$ cat src/rtl/fifo_param_pkg.sv
// Shared FIFO constants and read-mode type. Other environments import
// this package to size their scoreboards against the FIFO defaults.
package fifo_param_pkg;

    localparam int DEF_DATA_WIDTH = 8;
    localparam int DEF_ADDR_WIDTH = 4;
    localparam int DEF_AF_THRESH  = 14;
    localparam int DEF_AE_THRESH  = 2;
    localparam int DEF_FWFT       = 0;

    typedef enum logic {
        FIFO_STD  = 1'b0,
        FIFO_FWFT = 1'b1
    } fifo_mode_e;

    // Number of entries addressed by an ADDR_WIDTH-bit index.
    function automatic int fifo_depth(input int addr_width);
        return 1 << addr_width;
    endfunction

endpackage

$ cat src/rtl/fifo_dp_mem.sv
// FIFO storage: one synchronous write port and one read port whose
// timing depends on the FIFO read mode.
module fifo_dp_mem
    import fifo_param_pkg::*;
#(
    parameter int         DATA_WIDTH = DEF_DATA_WIDTH,
    parameter int         ADDR_WIDTH = DEF_ADDR_WIDTH,
    parameter fifo_mode_e MODE       = FIFO_STD
) (
    input  logic                  clk,
    input  logic                  rst,
    input  logic                  we,
    input  logic [ADDR_WIDTH-1:0] waddr,
    input  logic [DATA_WIDTH-1:0] wdata,
    input  logic                  re,
    input  logic [ADDR_WIDTH-1:0] raddr,
    output logic [DATA_WIDTH-1:0] rdata
);

    logic [DATA_WIDTH-1:0] mem [0:fifo_depth(ADDR_WIDTH)-1];

    // Write port; contents are deliberately not reset.
    always_ff @(posedge clk) begin
        if (we) begin
            mem[waddr] <= wdata;
        end
    end

    generate
        if (MODE == FIFO_STD) begin : g_reg_read
            logic [DATA_WIDTH-1:0] rdata_q;

            // Registered read: output updates only on an accepted read.
            always_ff @(posedge clk) begin
                if (rst) begin
                    rdata_q <= '0;
                end else if (re) begin
                    rdata_q <= mem[raddr];
                end
            end

            assign rdata = rdata_q;
        end else begin : g_async_read
            // Head word is presented continuously; rst/re have no role here.
            logic unused_ctrl;
            assign unused_ctrl = rst ^ re;
            assign rdata       = mem[raddr];
        end
    endgenerate

endmodule

$ cat src/rtl/param_sync_fifo.sv
// Parameterised single-clock FIFO with standard or first-word-fall-through
// read mode, occupancy count, threshold flags and sticky error flags.
module param_sync_fifo
    import fifo_param_pkg::*;
#(
    parameter int DATA_WIDTH = DEF_DATA_WIDTH,
    parameter int ADDR_WIDTH = DEF_ADDR_WIDTH,
    parameter int AF_THRESH  = DEF_AF_THRESH,
    parameter int AE_THRESH  = DEF_AE_THRESH,
    parameter int FWFT       = DEF_FWFT
) (
    input  logic                  clk,
    input  logic                  rst,
    input  logic                  wr_en,
    input  logic [DATA_WIDTH-1:0] wdata,
    input  logic                  rd_en,
    output logic [DATA_WIDTH-1:0] rdata,
    output logic                  rvalid,
    output logic                  full,
    output logic                  empty,
    output logic                  almost_full,
    output logic                  almost_empty,
    output logic [ADDR_WIDTH:0]   count,
    output logic                  overflow,
    output logic                  underflow,
    input  logic                  clr_err
);

    localparam int         DEPTH = fifo_depth(ADDR_WIDTH);
    localparam fifo_mode_e MODE  = (FWFT != 0) ? FIFO_FWFT : FIFO_STD;

    generate
        if (ADDR_WIDTH < 1 || AF_THRESH > DEPTH || AE_THRESH >= AF_THRESH) begin : g_param_err
            $error("param_sync_fifo: illegal ADDR_WIDTH/AF_THRESH/AE_THRESH combination");
        end
    endgenerate

    localparam logic [ADDR_WIDTH:0] AF_LVL = (ADDR_WIDTH+1)'(AF_THRESH);
    localparam logic [ADDR_WIDTH:0] AE_LVL = (ADDR_WIDTH+1)'(AE_THRESH);

    logic [ADDR_WIDTH:0]   wptr;
    logic [ADDR_WIDTH:0]   rptr;
    logic                  wr_acc;
    logic                  rd_acc;
    logic [DATA_WIDTH-1:0] mem_rdata;

    // Status derived straight from the registered pointers.
    assign empty        = (wptr == rptr);
    assign full         = (wptr[ADDR_WIDTH] != rptr[ADDR_WIDTH]) &&
                          (wptr[ADDR_WIDTH-1:0] == rptr[ADDR_WIDTH-1:0]);
    assign count        = wptr - rptr;
    assign almost_full  = (count >= AF_LVL);
    assign almost_empty = (count <= AE_LVL);

    // Full blocks writes and empty blocks reads, which also resolves the
    // simultaneous read/write cases at the two boundaries.
    assign wr_acc = wr_en && !full;
    assign rd_acc = rd_en && !empty;

    // Pointer advance on accepted operations.
    always_ff @(posedge clk) begin
        if (rst) begin
            wptr <= '0;
            rptr <= '0;
        end else begin
            if (wr_acc) begin
                wptr <= wptr + 1'b1;
            end
            if (rd_acc) begin
                rptr <= rptr + 1'b1;
            end
        end
    end

    // Sticky error flags; a new error in the clearing cycle takes priority.
    always_ff @(posedge clk) begin
        if (rst) begin
            overflow  <= 1'b0;
            underflow <= 1'b0;
        end else begin
            if (wr_en && full) begin
                overflow <= 1'b1;
            end else if (clr_err) begin
                overflow <= 1'b0;
            end
            if (rd_en && empty) begin
                underflow <= 1'b1;
            end else if (clr_err) begin
                underflow <= 1'b0;
            end
        end
    end

    fifo_dp_mem #(
        .DATA_WIDTH (DATA_WIDTH),
        .ADDR_WIDTH (ADDR_WIDTH),
        .MODE       (MODE)
    ) u_mem (
        .clk   (clk),
        .rst   (rst),
        .we    (wr_acc && !rst),
        .waddr (wptr[ADDR_WIDTH-1:0]),
        .wdata (wdata),
        .re    (rd_acc && !rst),
        .raddr (rptr[ADDR_WIDTH-1:0]),
        .rdata (mem_rdata)
    );

    generate
        if (MODE == FIFO_STD) begin : g_std
            logic rvalid_q;

            // One-cycle valid pulse following each accepted read.
            always_ff @(posedge clk) begin
                if (rst) begin
                    rvalid_q <= 1'b0;
                end else begin
                    rvalid_q <= rd_acc;
                end
            end

            assign rvalid = rvalid_q;
            assign rdata  = mem_rdata;
        end else begin : g_fwft
            // Head is visible whenever data is stored; zero while empty so
            // stale memory never leaks out after reset.
            assign rvalid = !empty;
            assign rdata  = empty ? '0 : mem_rdata;
        end
    endgenerate

endmodule

$ cat config.mk
export PLATFORM = asap7
export DESIGN_NAME = param_sync_fifo
export DESIGN_NICKNAME = d
export VERILOG_FILES = /design/src/rtl/fifo_param_pkg.sv /design/src/rtl/fifo_dp_mem.sv /design/src/rtl/param_sync_fifo.sv
export SDC_FILE = /design/constraint.sdc
export NUM_CORES = 1
export LEC_CHECK = 0
export BUFFER_PORTS_ARGS = -buffer_cell BUFx4_ASAP7_75t_R
export CAP_MARGIN = 30
export CORE_UTILIZATION = 50
export CORNER = TC
export DETAILED_ROUTE_END_ITERATION = 10
export GPL_TIMING_DRIVEN = 0
export PLACE_DENSITY = 0.69
export SLEW_MARGIN = 5
export SYNTH_ARGS = -nofsm -noshare
export SYNTH_HDL_FRONTEND = slang
export SYNTH_SLANG_ARGS = --single-unit
$ cat constraint.sdc
# times in ps, capacitances in fF
create_clock -name clk -period 360 [get_ports clk]
set_input_delay 0 -clock clk [delete_from_list [all_inputs] [get_ports clk]]
set_output_delay 0 -clock clk [all_outputs]
set_load 0.5 [all_outputs]
Yosys cells after proc, flatten, opt, wreduce, memory -nomap -nowiden
Memory sizes are Yosys's and may differ from the RTL's. A register that Yosys moved wholly into a read port is not among the register bits.
Index checks and enable logic that the tools add are counted.
{"block": "op_classes", "addsub": 3, "mul": 0, "div_mod_pow": 0, "magnitude_cmp": 2, "n_eq_ne": 3, "shifts": 0, "muxes": 5, "bitwise": 0, "reduce_logical": 12}
{"operator": "adder 5 x 1 -> 5 bit (second input constant)", "count": 2}
{"operator": "logical AND 1 bit", "count": 7}
{"operator": "equality test 5 bit", "count": 1}
{"operator": "greater-or-equal comparator 5 x 4 -> 1 bit (second input constant)", "count": 1}
{"operator": "<= comparator 5 x 2 -> 1 bit (second input constant)", "count": 1}
{"operator": "two-way mux 1 bit", "count": 5}
{"operator": "subtractor 5 bit", "count": 1}
{"operator": "equality test 4 bit", "count": 1}
{"operator": "nonzero test 2 bit", "count": 2}
{"operator": "zero test 1 bit", "count": 3}
{"operator": "inequality test 1 bit", "count": 1}
{"block": "word_totals", "regBits": 13, "latch_bits": 0, "ramBits": 128, "romBits": 0, "in_bits": 13, "out_inout_bits": 20, "word_cells": 31, "n_memories": 1}
{"memory": "u_mem.mem", "depth": 16, "word_bits": 8, "read_ports": 1, "rd_clocked_by_memory_dff": 1, "wr": 1, "line_no": "fifo_dp_mem.sv:20", "source": "logic [DATA_WIDTH-1:0] mem [0:fifo_depth(ADDR_WIDTH)-1];"}

Depth between registers and ports, before layout
Gate-level depths: netlist of the first run.
{"block": "logic_depth", "depth_word": 7, "mapped_depth": 12, "ltp_nobuf": 8}

Modules after synthesis
Synthesis of the first run repeated with hierarchy kept, for this count alone.
{"block": "hier_totals", "cells_unflattened": 811, "hier_area_um2": 104.393}
{"module": "fifo_dp_mem", "instances": 1, "cells_each": 716, "area_per_inst_um2": 92.029, "seq_area_each_um2": 39.658}
{"module": "param_sync_fifo", "instances": 1, "cells_each": 95, "area_per_inst_um2": 12.364, "seq_area_each_um2": 3.791}

Least setup slack after synthesis of the first run
Ideal clock, no wire load.
{"block": "synth_path", "path_type": "register -> register", "startpoint": "register rptr[1]", "endpoint": "memory u_mem.mem[7][0] in the netlist's numbering", "setup_ps": 18.2, "t_arrival_ps": 320.0, "t_required_ps": 341.8, "setup_slack_ps": 21.8, "path_stages_with_launch": 10, "path_buffers": 4, "synth_period_minus_slack_ps": 338.2, "cell_sequence": "DFFHQNx1 -> BUFx3 -> XOR2x2 -> OR5x1 -> BUFx6f -> AND4x1 -> BUFx6f -> NAND2x1 -> BUFx2 -> OA21x2"}
{"block": "synth_between", "elab_chain_cells": 7}
{"element": "start, declared", "line_no": "param_sync_fifo.sv:42", "source": "logic [ADDR_WIDTH:0] rptr;"}
{"element": "start signal, assigned", "line_no": "param_sync_fifo.sv:70", "source": "rptr <= rptr + 1'b1;"}
{"element": "equality test 4 bit", "line_no": "param_sync_fifo.sv:50", "source": "(wptr[ADDR_WIDTH-1:0] == rptr[ADDR_WIDTH-1:0]);"}
{"element": "logical AND 1 bit", "line_no": "param_sync_fifo.sv:49", "source": "assign full = (wptr[ADDR_WIDTH] != rptr[ADDR_WIDTH]) &&"}
{"element": "zero test 1 bit", "line_no": "param_sync_fifo.sv:57", "source": "assign wr_acc = wr_en && !full;"}
{"element": "logical AND 1 bit", "line_no": "param_sync_fifo.sv:57"}
{"element": "logical AND 1 bit", "line_no": "param_sync_fifo.sv:101", "source": ".we (wr_acc && !rst),"}
{"element": "two-way mux 1 bit", "line_no": "fifo_dp_mem.sv:24", "source": "if (we) begin"}
{"element": "two-way mux 1 bit (implied by the code)", "line_no": "fifo_dp_mem.sv:25", "source": "mem[waddr] <= wdata;"}
{"element": "end, declared", "line_no": "fifo_dp_mem.sv:20"}
No other way between the ends.

Worst setup path in the final report of the first run
{"block": "layout_path", "startpoint": "register rptr[0]", "endpoint": "memory u_mem.mem[3][5] in the netlist's numbering"}
The elaborated chain is that of the path after synthesis.

==> results.md, run 1 <==
| Stage | Parameter | Reported |
|---|---|---|
| status | Outcome | completed |
| timing | Relative slew margins | 67.5% |
| routing | M4 wire length | 328 µm |
| critical path | Delay of the slowest cell on the worst path | 61 ps |
| routing | Via Count | 7716 |
| synthesis | Netlist Area Pre-Place | 103 µm² |
| timing | Clock Skews | 10.7 ps |
| routing | Antenna Nets Post-Route | 0 |
| synthesis | Main area contributors after synthesis | DFFHQNx1_ASAP7_75t_R 42%, AO21x1_ASAP7_75t_R 12%, NOR2x1_ASAP7_75t_R 8.6% |
| cts | Clock Sinks | 149 |
| synthesis | Part of the Yosys area used for sequential elements | 42.1% |
| timing | Hold Violations, Final | 0 |
| critical path | Cells along the critical path | BUFx3 -> XNOR2x1 -> INVx2 -> OR5x1 -> BUFx6f -> AND4x2 -> BUFx6f -> AND3x1 -> BUFx6f -> BUFx6f -> NOR2x1 -> AO21x2 |
| power and ir drop | Part of the power in registers | 40.8% |
| cts | Clock root buffer | BUFx4_ASAP7_75t_R |
| placed design | Detailed-placement wirelength estimate | 1760 µm |
| timing | Least-Margin Pin Slew | 104 ps |
| hold path | Type of the most critical hold path | input pin to flop |
| synthesis | Count leader, synth | DFFHQNx1_ASAP7_75t_R |
| power and ir drop | Cell Int Power | 1.13 mW |
| critical path | Critical path endpoint category | flop |
| die | Number of primary I/O pins | 33 |
| critical path | Slowest CP cell | DFFHQNx1_ASAP7_75t_R |
| timing | Final Max Tran Viols | 0 |
| synthesis | Ranking of synthesized cells by instance count | 149 x DFFHQNx1_ASAP7_75t_R, 141 x AO21x1_ASAP7_75t_R, 101 x NOR2x1_ASAP7_75t_R |
| cts | Buffers from clock root to sink, at most | 2 |
| timing | Final period demand of the worst path | 357 ps |
| die | Row cnt | 52 |
| power and ir drop | Combinational cell fraction of total power | 26.7% |
| cts | Number of buffers added by the clock tree synthesis step | 17 |
| synthesis | Proportion of netlist area held by the largest area contributor | 42.1% |
| synthesis | Synth warnings | 1 |
| synthesis | Mean cell area of the mapped netlist | 0.127 µm² |
| timing | Unrepaired setup endpoints after global routing | true |
| critical path | Arrival time of data at the critical path endpoint | 436 ps |
| power and ir drop | Standby leakage power | 121 nW |
| power and ir drop | Total power divided by cell area | 12900 mW/mm² |
| placed design | Post-placement cell area | 110 µm² |
| timing | Final setup vio count | 0 |
| routing | Routed length per instance | 2.46 µm |
| cts | Worst-path clk slew | 16 ps |
| critical path | Kind of start point of the critical path | flop |
| power and ir drop | Design Power | 1.56 mW |
| die | Total Die Area | 268 µm² |
| placed design | Number of port buffers | 32 |
| routing | Via density per instance | 7.43 |
| synthesis | Number of instances in the synthesized netlist | 812 |
| critical path | Worst path required time | 439 ps |
| routing | Iteration count of the initial detailed-routing pass | 4 |
| grt | Overall Global Routing Usage | 11.6% |
| critical path | Crit-path most repeated cell | BUFx6f_ASAP7_75t_R |
| layout | Antenna Cells | 0 |
| routing | Total wire length | 2560 µm |
| critical path | Startpoint-to-endpoint class of the critical path | flop to flop |
| cts | Clock Latency Late Sink | 89 ps |
| layout | Post-route cell area | 121 µm² |
| power and ir drop | Clock power share | 32.5% |
| power and ir drop | Peak supply drop | 4.87 mV |
| routing | Total M3 wirelength after detailed routing | 1260 µm |
| layout | Fraction of final layout cells sized beyond drive strength 1 | 36.9% |
| cts | Number of H-tree branching levels | 4 |
| critical path | Largest fanout on the critical path | 10 |
| layout | Post-layout net count | 936 |
| synthesis | Fraction of registers with async set or reset after synthesis | 0% |
| power and ir drop | P_sw | 0.430 mW |
| synthesis | Syn Nets | 826 |
| grt | Global-route wire length before repair | 3780 µm |
| power and ir drop | Fraction of power spent switching nets | 27.6% |
| die | Std-Cell Core Area | 201 µm² |
| synthesis | Top cell type by total area after synthesis | DFFHQNx1_ASAP7_75t_R |
| synthesis | Number of library cell types mapped by synthesis | 32 |
| layout | Area delta synth->final | 16.8% |
| timing | Top achievable clock speed | 2800 MHz |
| timing | Final worst path period share | 99.2% |
| job | Max-capacitance violation count | 0 |
| synthesis | Number of flip-flops and latches in the synthesized netlist | 149 |
| routing | Routed M2 length | 928 µm |
| die | Die height | 16.4 µm |
| cts | Clock tree from TritonCTS | built |
| placed design | Final weighted congestion in routability-driven placement | 0.581 |
| timing | Worst hold slack across all endpoints | 1.74 ps |
| critical path | R2R setup slack | 3 ps |
| timing | Sum of negative setup slack | 0 ps |
| grt | Total overflow reported by the global router | 0 |
| die | Initial cell density of the core | 51.4% |
| routing | Post-detailed-route DRC marker count | 0 |
| synthesis | Most frequently used flop master after synthesis | DFFHQNx1_ASAP7_75t_R |
| die | Die width | 16.4 µm |
| routing | Iter 0 DRT Violations | 230 |
| grt | Maximum number of pins on one net before global-route repair | 17 |
| grt | Via count of the first global-routing pass | 6856 |
==> final timing paths <==
kind / endpoint / cells after the start / start
worst max-delay path: u_mem.mem[3][5]$_DFFE_PP_ / 12 / rptr[0]$_SDFFE_PP0P_
worst min-delay path: wptr[1]$_SDFFE_PP0P_ / 6 / wr_en
worst max register to register: u_mem.mem[3][5]$_DFFE_PP_ / 12 / rptr[0]$_SDFFE_PP0P_
worst min register to register: u_mem.rdata[6]$_SDFFE_PP0P_ / 1 / u_mem.rdata[6]$_SDFFE_PP0P_
==> worst max-delay path, delay by kind of cell (launching register included) <==
family	cells	cell delay, ps
AOI/OAI and AO/OA	1	26
DFF	1	61
xor gates and xnor gates	1	24
and+or+nand+nor	4	103
buffers and inverters	6	128
==> final cells by class <==
class                           instances  area, µm²
Timing Repair Buffer                   91       7.83
Clock buffer                           24       5.06
Buffer                                 65       5.54
Inverter                               72       3.21
Sequential cell                       149       43.4
Tap cell                              104       3.03
Clock inverter                          7      0.846
Multi-Input combinational cell        526       51.6
Fill cell                            1032       80.3
==> per-layer routing <==
layer | share of wire [%] | GRT usage, %
M2 | 36 | 26.7
M3 | 49 | 23.6
M4 | 13 | 3.79
M5 | 1.6 | 2.37
M6 | 0 | 0
M7 | 0 | 0
==> state kept, by name (all words and copies together) (netlist names) <==
| name | flops |
|---|---|
| wptr | 5 |
| rptr | 5 |
| rvalid | 1 |
| u_mem.rdata | 8 |
| overflow | 1 |
| u_mem.mem | 128 |
| underflow | 1 |
==> cells by family (layout without fill, tap and decap cells) <==
family          Yosys count  in the layout  share of synthesized area (%)
fa+ha+maj                 5              5                          0.706
compound gates          254            254                           24.8
simple gates            250            250                           21.6
buf+inv                 137            259                           8.15
xor+xnor                 17             17                           2.66
flops                   149            149                           42.1
==> metrics by stage <==
stage / setup WS [ps] / utilization [%] / std cells
after floorplan: 21.8 / - / 812
after global placement: -6.31 / 54.5 / 948
after detailed placement: -6.63 / 54.5 / 948
after CTS: 0.0825 / 59.2 / 1022
after global routing: -5.85 / 60.0 / 1038
final: 2.81 / 60.0 / 1038
==> power by group through the flow <==
| stage | combinational, mW | sequential, mW | clock [mW] |
|---|---|---|---|
| finish | 0.416 | 0.637 | 0.506 |
| global placement | 0.388 | 0.653 | 0 |
| global route | 0.433 | 0.639 | 0.522 |
| CTS | 0.408 | 0.637 | 0.506 |
| floorplan | 0.307 | 0.647 | 0 |
| detailed placement | 0.391 | 0.653 | 0 |
==> what timing repair did <==
action | CTS | global route
endpoints found under the setup margin | 17 | 30
gates cloned | 0 | 1
pin swaps | 1 | 3
endpoints found under the hold margin | 143 | 0
hold buffers | 40 | 0
setup buffers | 3 | 15
gates resized for setup | 7 | 8
==> cells in the final DEF (no fill, tap or decap), types with 2 or more instances in the layout <==
master / count
XNOR2x2_ASAP7_75t_R: 11
NOR3x1_ASAP7_75t_R: 2
INVx3_ASAP7_75t_R: 4
NAND2x1_ASAP7_75t_R: 60
AO21x2_ASAP7_75t_R: 2
BUFx24_ASAP7_75t_R: 3
BUFx4_ASAP7_75t_R: 33
INVx5_ASAP7_75t_R: 3
AO221x1_ASAP7_75t_R: 3
OR3x1_ASAP7_75t_R: 22
BUFx3_ASAP7_75t_R: 28
BUFx6f_ASAP7_75t_R: 9
AO21x1_ASAP7_75t_R: 141
AOI221x1_ASAP7_75t_R: 6
AND4x1_ASAP7_75t_R: 3
XOR2x2_ASAP7_75t_R: 5
INVx2_ASAP7_75t_R: 2
BUFx4f_ASAP7_75t_R: 2
BUFx2_ASAP7_75t_R: 89
NOR2x1_ASAP7_75t_R: 101
MAJx2_ASAP7_75t_R: 4
OA211x2_ASAP7_75t_R: 47
BUFx10_ASAP7_75t_R: 16
AND2x2_ASAP7_75t_R: 33
INVx1_ASAP7_75t_R: 69
DFFHQNx1_ASAP7_75t_R: 149
OR5x1_ASAP7_75t_R: 2
OA21x2_ASAP7_75t_R: 41
OR2x2_ASAP7_75t_R: 6
AND3x1_ASAP7_75t_R: 14
AND2x4_ASAP7_75t_R: 2
AO22x1_ASAP7_75t_R: 4
AO32x1_ASAP7_75t_R: 4
OAI21x1_ASAP7_75t_R: 6
Power figures use the tool's default switching activity.
==> run 2, diff against run 1 <==
ABC_AREA = 1   (was unset)
==> results.md, run 2 <==
| Stage | Parameter | Reported | Delta |
|---|---|---|---|
| status | Outcome | completed | unchanged |
| timing | Hold Violations, Final | 0 | unchanged |
| job | Max-capacitance violation count | 0 | unchanged |
| timing | Least-Margin Pin Slew | 113 ps | was 104 ps |
| timing | Final Max Tran Viols | 0 | unchanged |
| routing | Iteration count of the initial detailed-routing pass | 4 | unchanged |
| synthesis | Count leader, synth | NAND2x1_ASAP7_75t_R | was DFFHQNx1_ASAP7_75t_R |
| placed design | Number of port buffers | 24 | was 32 |
| synthesis | Netlist Area Pre-Place | 139 µm² | was 103 µm² |
| critical path | Slowest CP cell | BUFx2_ASAP7_75t_R | was DFFHQNx1_ASAP7_75t_R |
| hold path | Type of the most critical hold path | input pin to flop | unchanged |
| critical path | Critical Path Source | rptr[2]$_SDFFE_PP0P_ | was rptr[0]$_SDFFE_PP0P_ |
| placed design | Final weighted congestion in routability-driven placement | 0.605 | was 0.581 |
| power and ir drop | Clock power share | 33.1% | was 32.5% |
| critical path | Launching point of the worst reg2reg path | rptr[2]$_SDFFE_PP0P_ | was rptr[0]$_SDFFE_PP0P_ |
| die | Die height | 18.7 µm | was 16.4 µm |
| power and ir drop | Part of the power in registers | 40.1% | was 40.8% |
| critical path | Cells along the critical path | BUFx2 -> XOR2x2 -> NOR2x1 -> NAND2x1 -> OAI21x1 -> NOR2x2 -> BUFx2 -> NAND3x1 -> NAND2x1 | was BUFx3 -> XNOR2x1 -> INVx2 -> OR5x1 -> BUFx6f -> AND4x2 -> BUFx6f -> AND3x1 -> BUFx6f -> BUFx6f -> NOR2x1 -> AO21x2 |
| cts | Worst-path clk slew | 15 ps | was 16 ps |
| routing | Via density per instance | 7.26 | was 7.43 |
| cts | Buffers from clock root to sink, at most | 2 | unchanged |
| power and ir drop | Design Power | 1.45 mW | was 1.56 mW |
| routing | Routed length per instance | 2.52 µm | was 2.46 µm |
| layout | Fraction of final layout cells sized beyond drive strength 1 | 22.0% | was 36.9% |
| die | Number of primary I/O pins | 33 | unchanged |
| critical path | Largest fanout on the critical path | 10 | unchanged |
| grt | Overall Global Routing Usage | 12.1% | was 11.6% |
| hold path | Min-delay src | wdata[5] | was wr_en |
| power and ir drop | Cell Int Power | 1.01 mW | was 1.13 mW |
| layout | Area delta synth->final | 11.1% | was 16.8% |
| routing | Antenna Nets Post-Route | 0 | unchanged |
| critical path | Number of cells on the worst reg-to-reg path | 9 | was 12 |
| layout | Non-filler cells, final | 1349 | was 1038 |
| die | Total Die Area | 348 µm² | was 268 µm² |
| synthesis | Mean cell area of the mapped netlist | 0.123 µm² | was 0.127 µm² |
| synthesis | Number of flip-flops and latches in the synthesized netlist | 149 | unchanged |
| synthesis | Number of library cell types mapped by synthesis | 23 | was 32 |
| grt | Maximum number of pins on one net before global-route repair | 17 | unchanged |
| critical path | Worst path required time | 428 ps | was 439 ps |
| layout | Post-layout net count | 1234 | was 936 |
| synthesis | Number of instances in the synthesized netlist | 1129 | was 812 |
| cts | Clock Latency Late Sink | 87 ps | was 89 ps |
| layout | Final design utilization | 56.3% | was 60.0% |
| power and ir drop | P_sw | 0.445 mW | was 0.430 mW |
| critical path | Destination of the critical timing path | u_mem.mem[14][7]$_DFFE_PP_ | was u_mem.mem[3][5]$_DFFE_PP_ |
| power and ir drop | Standby leakage power | 134 nW | was 121 nW |
| cts | Number of buffers added by the clock tree synthesis step | 17 | unchanged |
| power and ir drop | Fraction of power spent switching nets | 30.6% | was 27.6% |
| synthesis | Ranking of synthesized cells by instance count | 192 x NAND2x1_ASAP7_75t_R, 173 x INVx1_ASAP7_75t_R, 160 x OAI21x1_ASAP7_75t_R | was 149 x DFFHQNx1_ASAP7_75t_R, 141 x AO21x1_ASAP7_75t_R, 101 x NOR2x1_ASAP7_75t_R |
| critical path | Delay of the slowest cell on the worst path | 57 ps | was 61 ps |
| synthesis | Most frequently used flop master after synthesis | DFFHQNx1_ASAP7_75t_R | unchanged |
| grt | Via count of the first global-routing pass | 8829 | was 6856 |
| timing | Clock Skews | 6.25 ps | was 10.7 ps |
| synthesis | Fraction of registers with async set or reset after synthesis | 0% | unchanged |
| synthesis | Part of the Yosys area used for sequential elements | 31.3% | was 42.1% |
| power and ir drop | Combinational cell fraction of total power | 26.8% | was 26.7% |
| synthesis | Main area contributors after synthesis | DFFHQNx1_ASAP7_75t_R 31%, NAND3x1_ASAP7_75t_R 15%, OAI21x1_ASAP7_75t_R 13% | was DFFHQNx1_ASAP7_75t_R 42%, AO21x1_ASAP7_75t_R 12%, NOR2x1_ASAP7_75t_R 8.6% |
| cts | Number of H-tree branching levels | 4 | unchanged |
| critical path | Arrival time of data at the critical path endpoint | 420 ps | was 436 ps |
| placed design | Post-placement cell area | 145 µm² | was 110 µm² |
| critical path | Startpoint-to-endpoint class of the critical path | flop to flop | unchanged |
| cts | Clock root buffer | BUFx4_ASAP7_75t_R | unchanged |
| critical path | Critical path endpoint category | flop | unchanged |
| cts | Clock tree from TritonCTS | built | unchanged |
| timing | Sum of negative setup slack | 0 ps | unchanged |
| critical path | RR Endpoint | u_mem.mem[14][7]$_DFFE_PP_ | was u_mem.mem[3][5]$_DFFE_PP_ |
| placed design | Cell total after placement | 1275 | was 948 |
| synthesis | Synth warnings | 1 | unchanged |
| layout | Most frequent standard cell in the layout excluding fill and tap cells | NAND2x1_ASAP7_75t_R | was DFFHQNx1_ASAP7_75t_R |
| layout | Register bank with the most flops | u_mem.mem | unchanged |
| timing | Final setup vio count | 0 | unchanged |
| synthesis | Proportion of netlist area held by the largest area contributor | 31.3% | was 42.1% |
| critical path | Kind of start point of the critical path | flop | unchanged |
| routing | Post-detailed-route DRC marker count | 0 | unchanged |
| layout | Post-route cell area | 154 µm² | was 121 µm² |
| die | Die width | 18.7 µm | was 16.4 µm |
| synthesis | Top cell type by total area after synthesis | DFFHQNx1_ASAP7_75t_R | unchanged |
| timing | Final worst path period share | 97.8% | was 99.2% |
| layout | Antenna Cells | 0 | unchanged |
| timing | Top achievable clock speed | 2840 MHz | was 2800 MHz |
| synthesis | Syn Nets | 1143 | was 826 |
| die | Initial cell density of the core | 50.7% | was 51.4% |
| die | Std-Cell Core Area | 274 µm² | was 201 µm² |
| timing | Relative slew margins | 64.7% | was 67.5% |
| power and ir drop | Total power divided by cell area | 9410 mW/mm² | was 12900 mW/mm² |
| cts | Clock Sinks | 149 | unchanged |
| die | Row cnt | 61 | was 52 |
| timing | Final period demand of the worst path | 352 ps | was 357 ps |
| power and ir drop | Peak supply drop | 4.67 mV | was 4.87 mV |
| layout | Number of flip-flops under the largest register name | 128 | unchanged |
| critical path | R2R setup slack | 8 ps | was 3 ps |
| grt | Total overflow reported by the global router | 0 | unchanged |
| routing | Iter 0 DRT Violations | 116 | was 230 |
| layout | Commonest non-fill, non-tap cells in the layout | 191 x NAND2x1_ASAP7_75t_R, 165 x INVx1_ASAP7_75t_R, 160 x OAI21x1_ASAP7_75t_R, 149 x DFFHQNx1_ASAP7_75t_R, 128 x NAND3x1_ASAP7_75t_R | was 149 x DFFHQNx1_ASAP7_75t_R, 141 x AO21x1_ASAP7_75t_R, 101 x NOR2x1_ASAP7_75t_R, 89 x BUFx2_ASAP7_75t_R, 69 x INVx1_ASAP7_75t_R |
| placed design | Detailed-placement wirelength estimate | 2380 µm | was 1760 µm |
| grt | Global-route wire length before repair | 5070 µm | was 3780 µm |
| routing | Total wire length | 3400 µm | was 2560 µm |
| routing | Via Count | 9787 | was 7716 |
## run 2: stage by stage
stage	setup slack, ps	hold slack, ps
after floorplan	37.1	-5.29
after global placement	-9.35	21.9
after detailed placement	-11.6	22.0
after CTS	-0.220	0.447
after global routing	-0.581	1.97
final	8.03	3.58
## run 2: area by class of cell
type,count,area (µm²)
Fill cell,1477,120
Multi-Input combinational cell,717,80.9
Sequential cell,149,43.4
Inverter,173,7.76
Buffer,90,7.28
Timing Repair Buffer,72,6.17
Clock buffer,25,5.07
Tap cell,122,3.56
Clock inverter,1,0.0729
## run 2: worst min path at each step
stage | cells past startpoint | end
2_1_floorplan | 1 | wptr[3]$_SDFFE_PP0P_
4_1_cts | 5 | u_mem.mem[3][7]$_DFFE_PP_
3_3_place_gp | 2 | wptr[3]$_SDFFE_PP0P_
6_report | 5 | u_mem.mem[5][5]$_DFFE_PP_
5_1_grt | 5 | u_mem.mem[5][5]$_DFFE_PP_
3_5_place_dp | 2 | wptr[3]$_SDFFE_PP0P_
## run 2: cell families after synthesis
logic type	share of synthesized area [%]
AOI/OAI and AO/OA	22.6
xor gates and xnor gates	1.73
DFF	31.3
adders and majority gates	0.241
and+or+nand+nor	33.6
buffers and inverters	10.6
## run 2: power by group through the flow
stage	clock network, mW	logic, mW	registers [mW]
global placement	0	0.370	0.598
finish	0.480	0.389	0.583
global route	0.497	0.405	0.584
floorplan	0	0.298	0.596
detailed placement	0	0.371	0.599
CTS	0.481	0.383	0.583
## run 2: repair_timing
action	4_1_cts	5_1_grt
endpoints found under the setup margin	55	121
hold buffers	35	2
gates resized for setup	13	9
hold endpoints to repair	59	5
setup buffers	4	7
pin swaps	2	7
## run 2: per-layer routing
layer	up-vias	part of all wire (%)	wire length, µm	global-route usage (%)
M7	-	0	0	0
M2	5468	39	1320	28.7
M5	0	1.1	39	1.76
M3	520	50	1720	25.2
M6	0	0	0	0
M4	46	9.6	328	2.90
M1	3753	-	-	-
## run 2: critical path, delay by kind of cell, from the launching register on
kind	cells	cell delay, ps
and+or+nand+nor	5	111
buffers and inverters	2	91
DFF	1	48
xor gates and xnor gates	1	46
AOI/OAI and AO/OA	1	31
==> run 3, diff against run 2 <==
HOLD_SLACK_MARGIN = 10.0   (was unset)
==> results.md, run 3 (same netlist as run 2, synthesis figures left out) <==
| Stage | Parameter | Reported | Delta |
|---|---|---|---|
| routing | Via Count | 9775 | was 9787 |
| timing | Final setup vio count | 0 | unchanged |
| die | Row cnt | 61 | unchanged |
| timing | Clock Skews | 6.01 ps | was 6.25 ps |
| timing | Final worst path period share | 97.9% | was 97.8% |
| die | Number of primary I/O pins | 33 | unchanged |
| timing | Relative slew margins | 64.5% | was 64.7% |
| cts | Clock Sinks | 149 | unchanged |
| timing | Sum of negative setup slack | 0 ps | unchanged |
| timing | Final Max Tran Viols | 0 | unchanged |
| cts | Worst-path clk slew | 16 ps | was 15 ps |
| cts | Clock root buffer | BUFx4_ASAP7_75t_R | unchanged |
| timing | Final period demand of the worst path | 353 ps | was 352 ps |
| layout | Fraction of final layout cells sized beyond drive strength 1 | 22.1% | was 22.0% |
| cts | Clock Latency Late Sink | 85 ps | was 87 ps |
| critical path | Critical path endpoint category | flop | unchanged |
| critical path | Cells along the critical path | BUFx2 -> XOR2x2 -> NOR2x1 -> NAND2x1 -> OAI21x1 -> NOR2x2 -> BUFx2 -> NAND3x1 -> NAND2x1 | unchanged |
| critical path | Worst path required time | 429 ps | was 428 ps |
| power and ir drop | Peak supply drop | 4.68 mV | was 4.67 mV |
| critical path | Sum of buffers and inverters on the critical path | 2 | unchanged |
| grt | Global-route wire length before repair | 5070 µm | about the same |
| cts | Clock tree from TritonCTS | built | unchanged |
| critical path | Kind of start point of the critical path | flop | unchanged |
| critical path | Delay of the slowest cell on the worst path | 57 ps | about the same |
| placed design | Number of port buffers | 24 | unchanged |
| die | Std-Cell Core Area | 274 µm² | unchanged |
| critical path | Startpoint-to-endpoint class of the critical path | flop to flop | unchanged |
| routing | Via density per instance | 7.24 | was 7.26 |
| die | Total Die Area | 348 µm² | unchanged |
| cts | Number of H-tree branching levels | 4 | unchanged |
| status | Outcome | completed | unchanged |
| placed design | Final weighted congestion in routability-driven placement | 0.605 | unchanged |
| timing | Worst hold slack across all endpoints | 11.7 ps | was 3.58 ps |
| grt | Via count of the first global-routing pass | 8843 | was 8829 |
| routing | Iter 0 DRT Violations | 117 | was 116 |
| layout | Area delta synth->final | 11.2% | was 11.1% |
| critical path | Slowest CP cell | BUFx2_ASAP7_75t_R | unchanged |
| layout | Post-layout net count | 1236 | was 1234 |
| layout | Commonest non-fill, non-tap cells in the layout | 191 x NAND2x1_ASAP7_75t_R, 165 x INVx1_ASAP7_75t_R, 160 x OAI21x1_ASAP7_75t_R, 149 x DFFHQNx1_ASAP7_75t_R, 128 x NAND3x1_ASAP7_75t_R | unchanged |
| cts | Number of buffers added by the clock tree synthesis step | 17 | unchanged |
| routing | Iteration count of the initial detailed-routing pass | 4 | unchanged |
| routing | Post-detailed-route DRC marker count | 0 | unchanged |
| die | Die height | 18.7 µm | unchanged |
| cts | Buffers from clock root to sink, at most | 2 | unchanged |
| hold path | Type of the most critical hold path | input pin to flop | unchanged |
| routing | Total wire length | 3400 µm | about the same |
| grt | Most heavily used metal layer in global routing | M2 | unchanged |
| grt | Global routing M3 resource utilization | 25.1% | was 25.2% |
| job | Max-capacitance violation count | 0 | unchanged |
| layout | Most frequent standard cell in the layout excluding fill and tap cells | NAND2x1_ASAP7_75t_R | unchanged |
| layout | Number of flip-flops under the largest register name | 128 | unchanged |
| routing | Routed length per instance | 2.52 µm | about the same |
| power and ir drop | Total power divided by cell area | 9410 mW/mm² | about the same |
| layout | Register bank with the most flops | u_mem.mem | unchanged |
| critical path | Largest fanout on the critical path | 10 | unchanged |
| timing | Top achievable clock speed | 2840 MHz | about the same |
| power and ir drop | Standby leakage power | 134 nW | about the same |
| grt | Total overflow reported by the global router | 0 | unchanged |
| routing | Antenna Nets Post-Route | 0 | unchanged |
| timing | Hold Violations, Final | 0 | unchanged |
| grt | M2 demand-to-capacity share in global routing | 28.7% | about the same |
| critical path | Arrival time of data at the critical path endpoint | 421 ps | was 420 ps |
| critical path | Cell class contributing the biggest share of worst-path delay | simple AND/OR/NAND/NOR gates | unchanged |
| placed design | Detailed-placement wirelength estimate | 2380 µm | unchanged |
| layout | Final design utilization | 56.4% | was 56.3% |
| die | Initial cell density of the core | 50.7% | unchanged |
| timing | Least-Margin Pin Slew | 114 ps | was 113 ps |
| power and ir drop | Design Power | 1.45 mW | about the same |
| layout | Antenna Cells | 0 | unchanged |
| grt | Maximum number of pins on one net before global-route repair | 17 | unchanged |
| grt | Overall Global Routing Usage | 12.1% | about the same |
| grt | M4 demand-to-capacity share in global routing | 2.91% | was 2.90% |
| die | Die width | 18.7 µm | unchanged |
[run 3: changes by cell type in the layout (fill, tap and decap cells not counted), sizes merged]
cell  before  now
BUF      187  189
[run 3: layout make-up]
cell class / count / area (µm²)
fill: 1478 / 119
multi-input combinational: 717 / 80.9
sequential: 149 / 43.4
inverter: 173 / 7.76
buffer: 90 / 7.28
timing repair buffer: 74 / 6.31
clock buffer: 25 / 5.07
tap: 122 / 3.56
clock inverter: 1 / 0.0729
[run 3: stage by stage]
stage               worst slack (ps)  instances  area [µm²]
detailed placement             -11.6       1275         145
floorplan                       37.1       1129         139
finish                          7.49       1351         154
global placement               -9.35       1275         145
CTS                           -0.220       1344         154
global route                  -0.581       1351         154
[run 3: path summary, 6_finish.rpt]
check	startpoint	to	slack, ps	depth (start not counted)
setup / recovery	wptr[2]$_SDFFE_PP0P_	u_mem.mem[14][7]$_DFFE_PP_	7	9
hold / removal	rst	wptr[3]$_SDFFE_PP0P_	12	7
setup reg to reg	wptr[2]$_SDFFE_PP0P_	u_mem.mem[14][7]$_DFFE_PP_	7	9
hold reg to reg	u_mem.mem[4][5]$_DFFE_PP_	u_mem.mem[4][5]$_DFFE_PP_	62	3
[run 3: tightest hold or removal path, delay by kind of cell]
kind            cells  cell delay (ps)
compound gates      1                7
buf+inv             6              103
[run 3: what timing repair did]
action / 4_1_cts / 5_1_grt
setup endpoints to repair: 55 / 121
hold buffers: 39 / 0
setup buffers: 4 / 7
endpoints found under the hold margin: 97 / 0
gates resized for setup: 13 / 9
pin swaps: 2 / 7
[run 3: layer usage]
metal / share of wire (%) / wire, µm / up-vias
M1: - / - / 3757
M2: 38 / 1310 / 5435
M3: 50 / 1720 / 531
M4: 9.8 / 333 / 52
M5: 1.3 / 43 / 0
M6: 0 / 0 / 0
M7: 0 / 0 / -
[run 3: report_power, final]
part	internal, mW	total, mW	switching, mW
logic	0.154	0.390	0.236
registers	0.562	0.582	0.0206
clock network	0.291	0.481	0.190
total	1.01	1.45	0.446
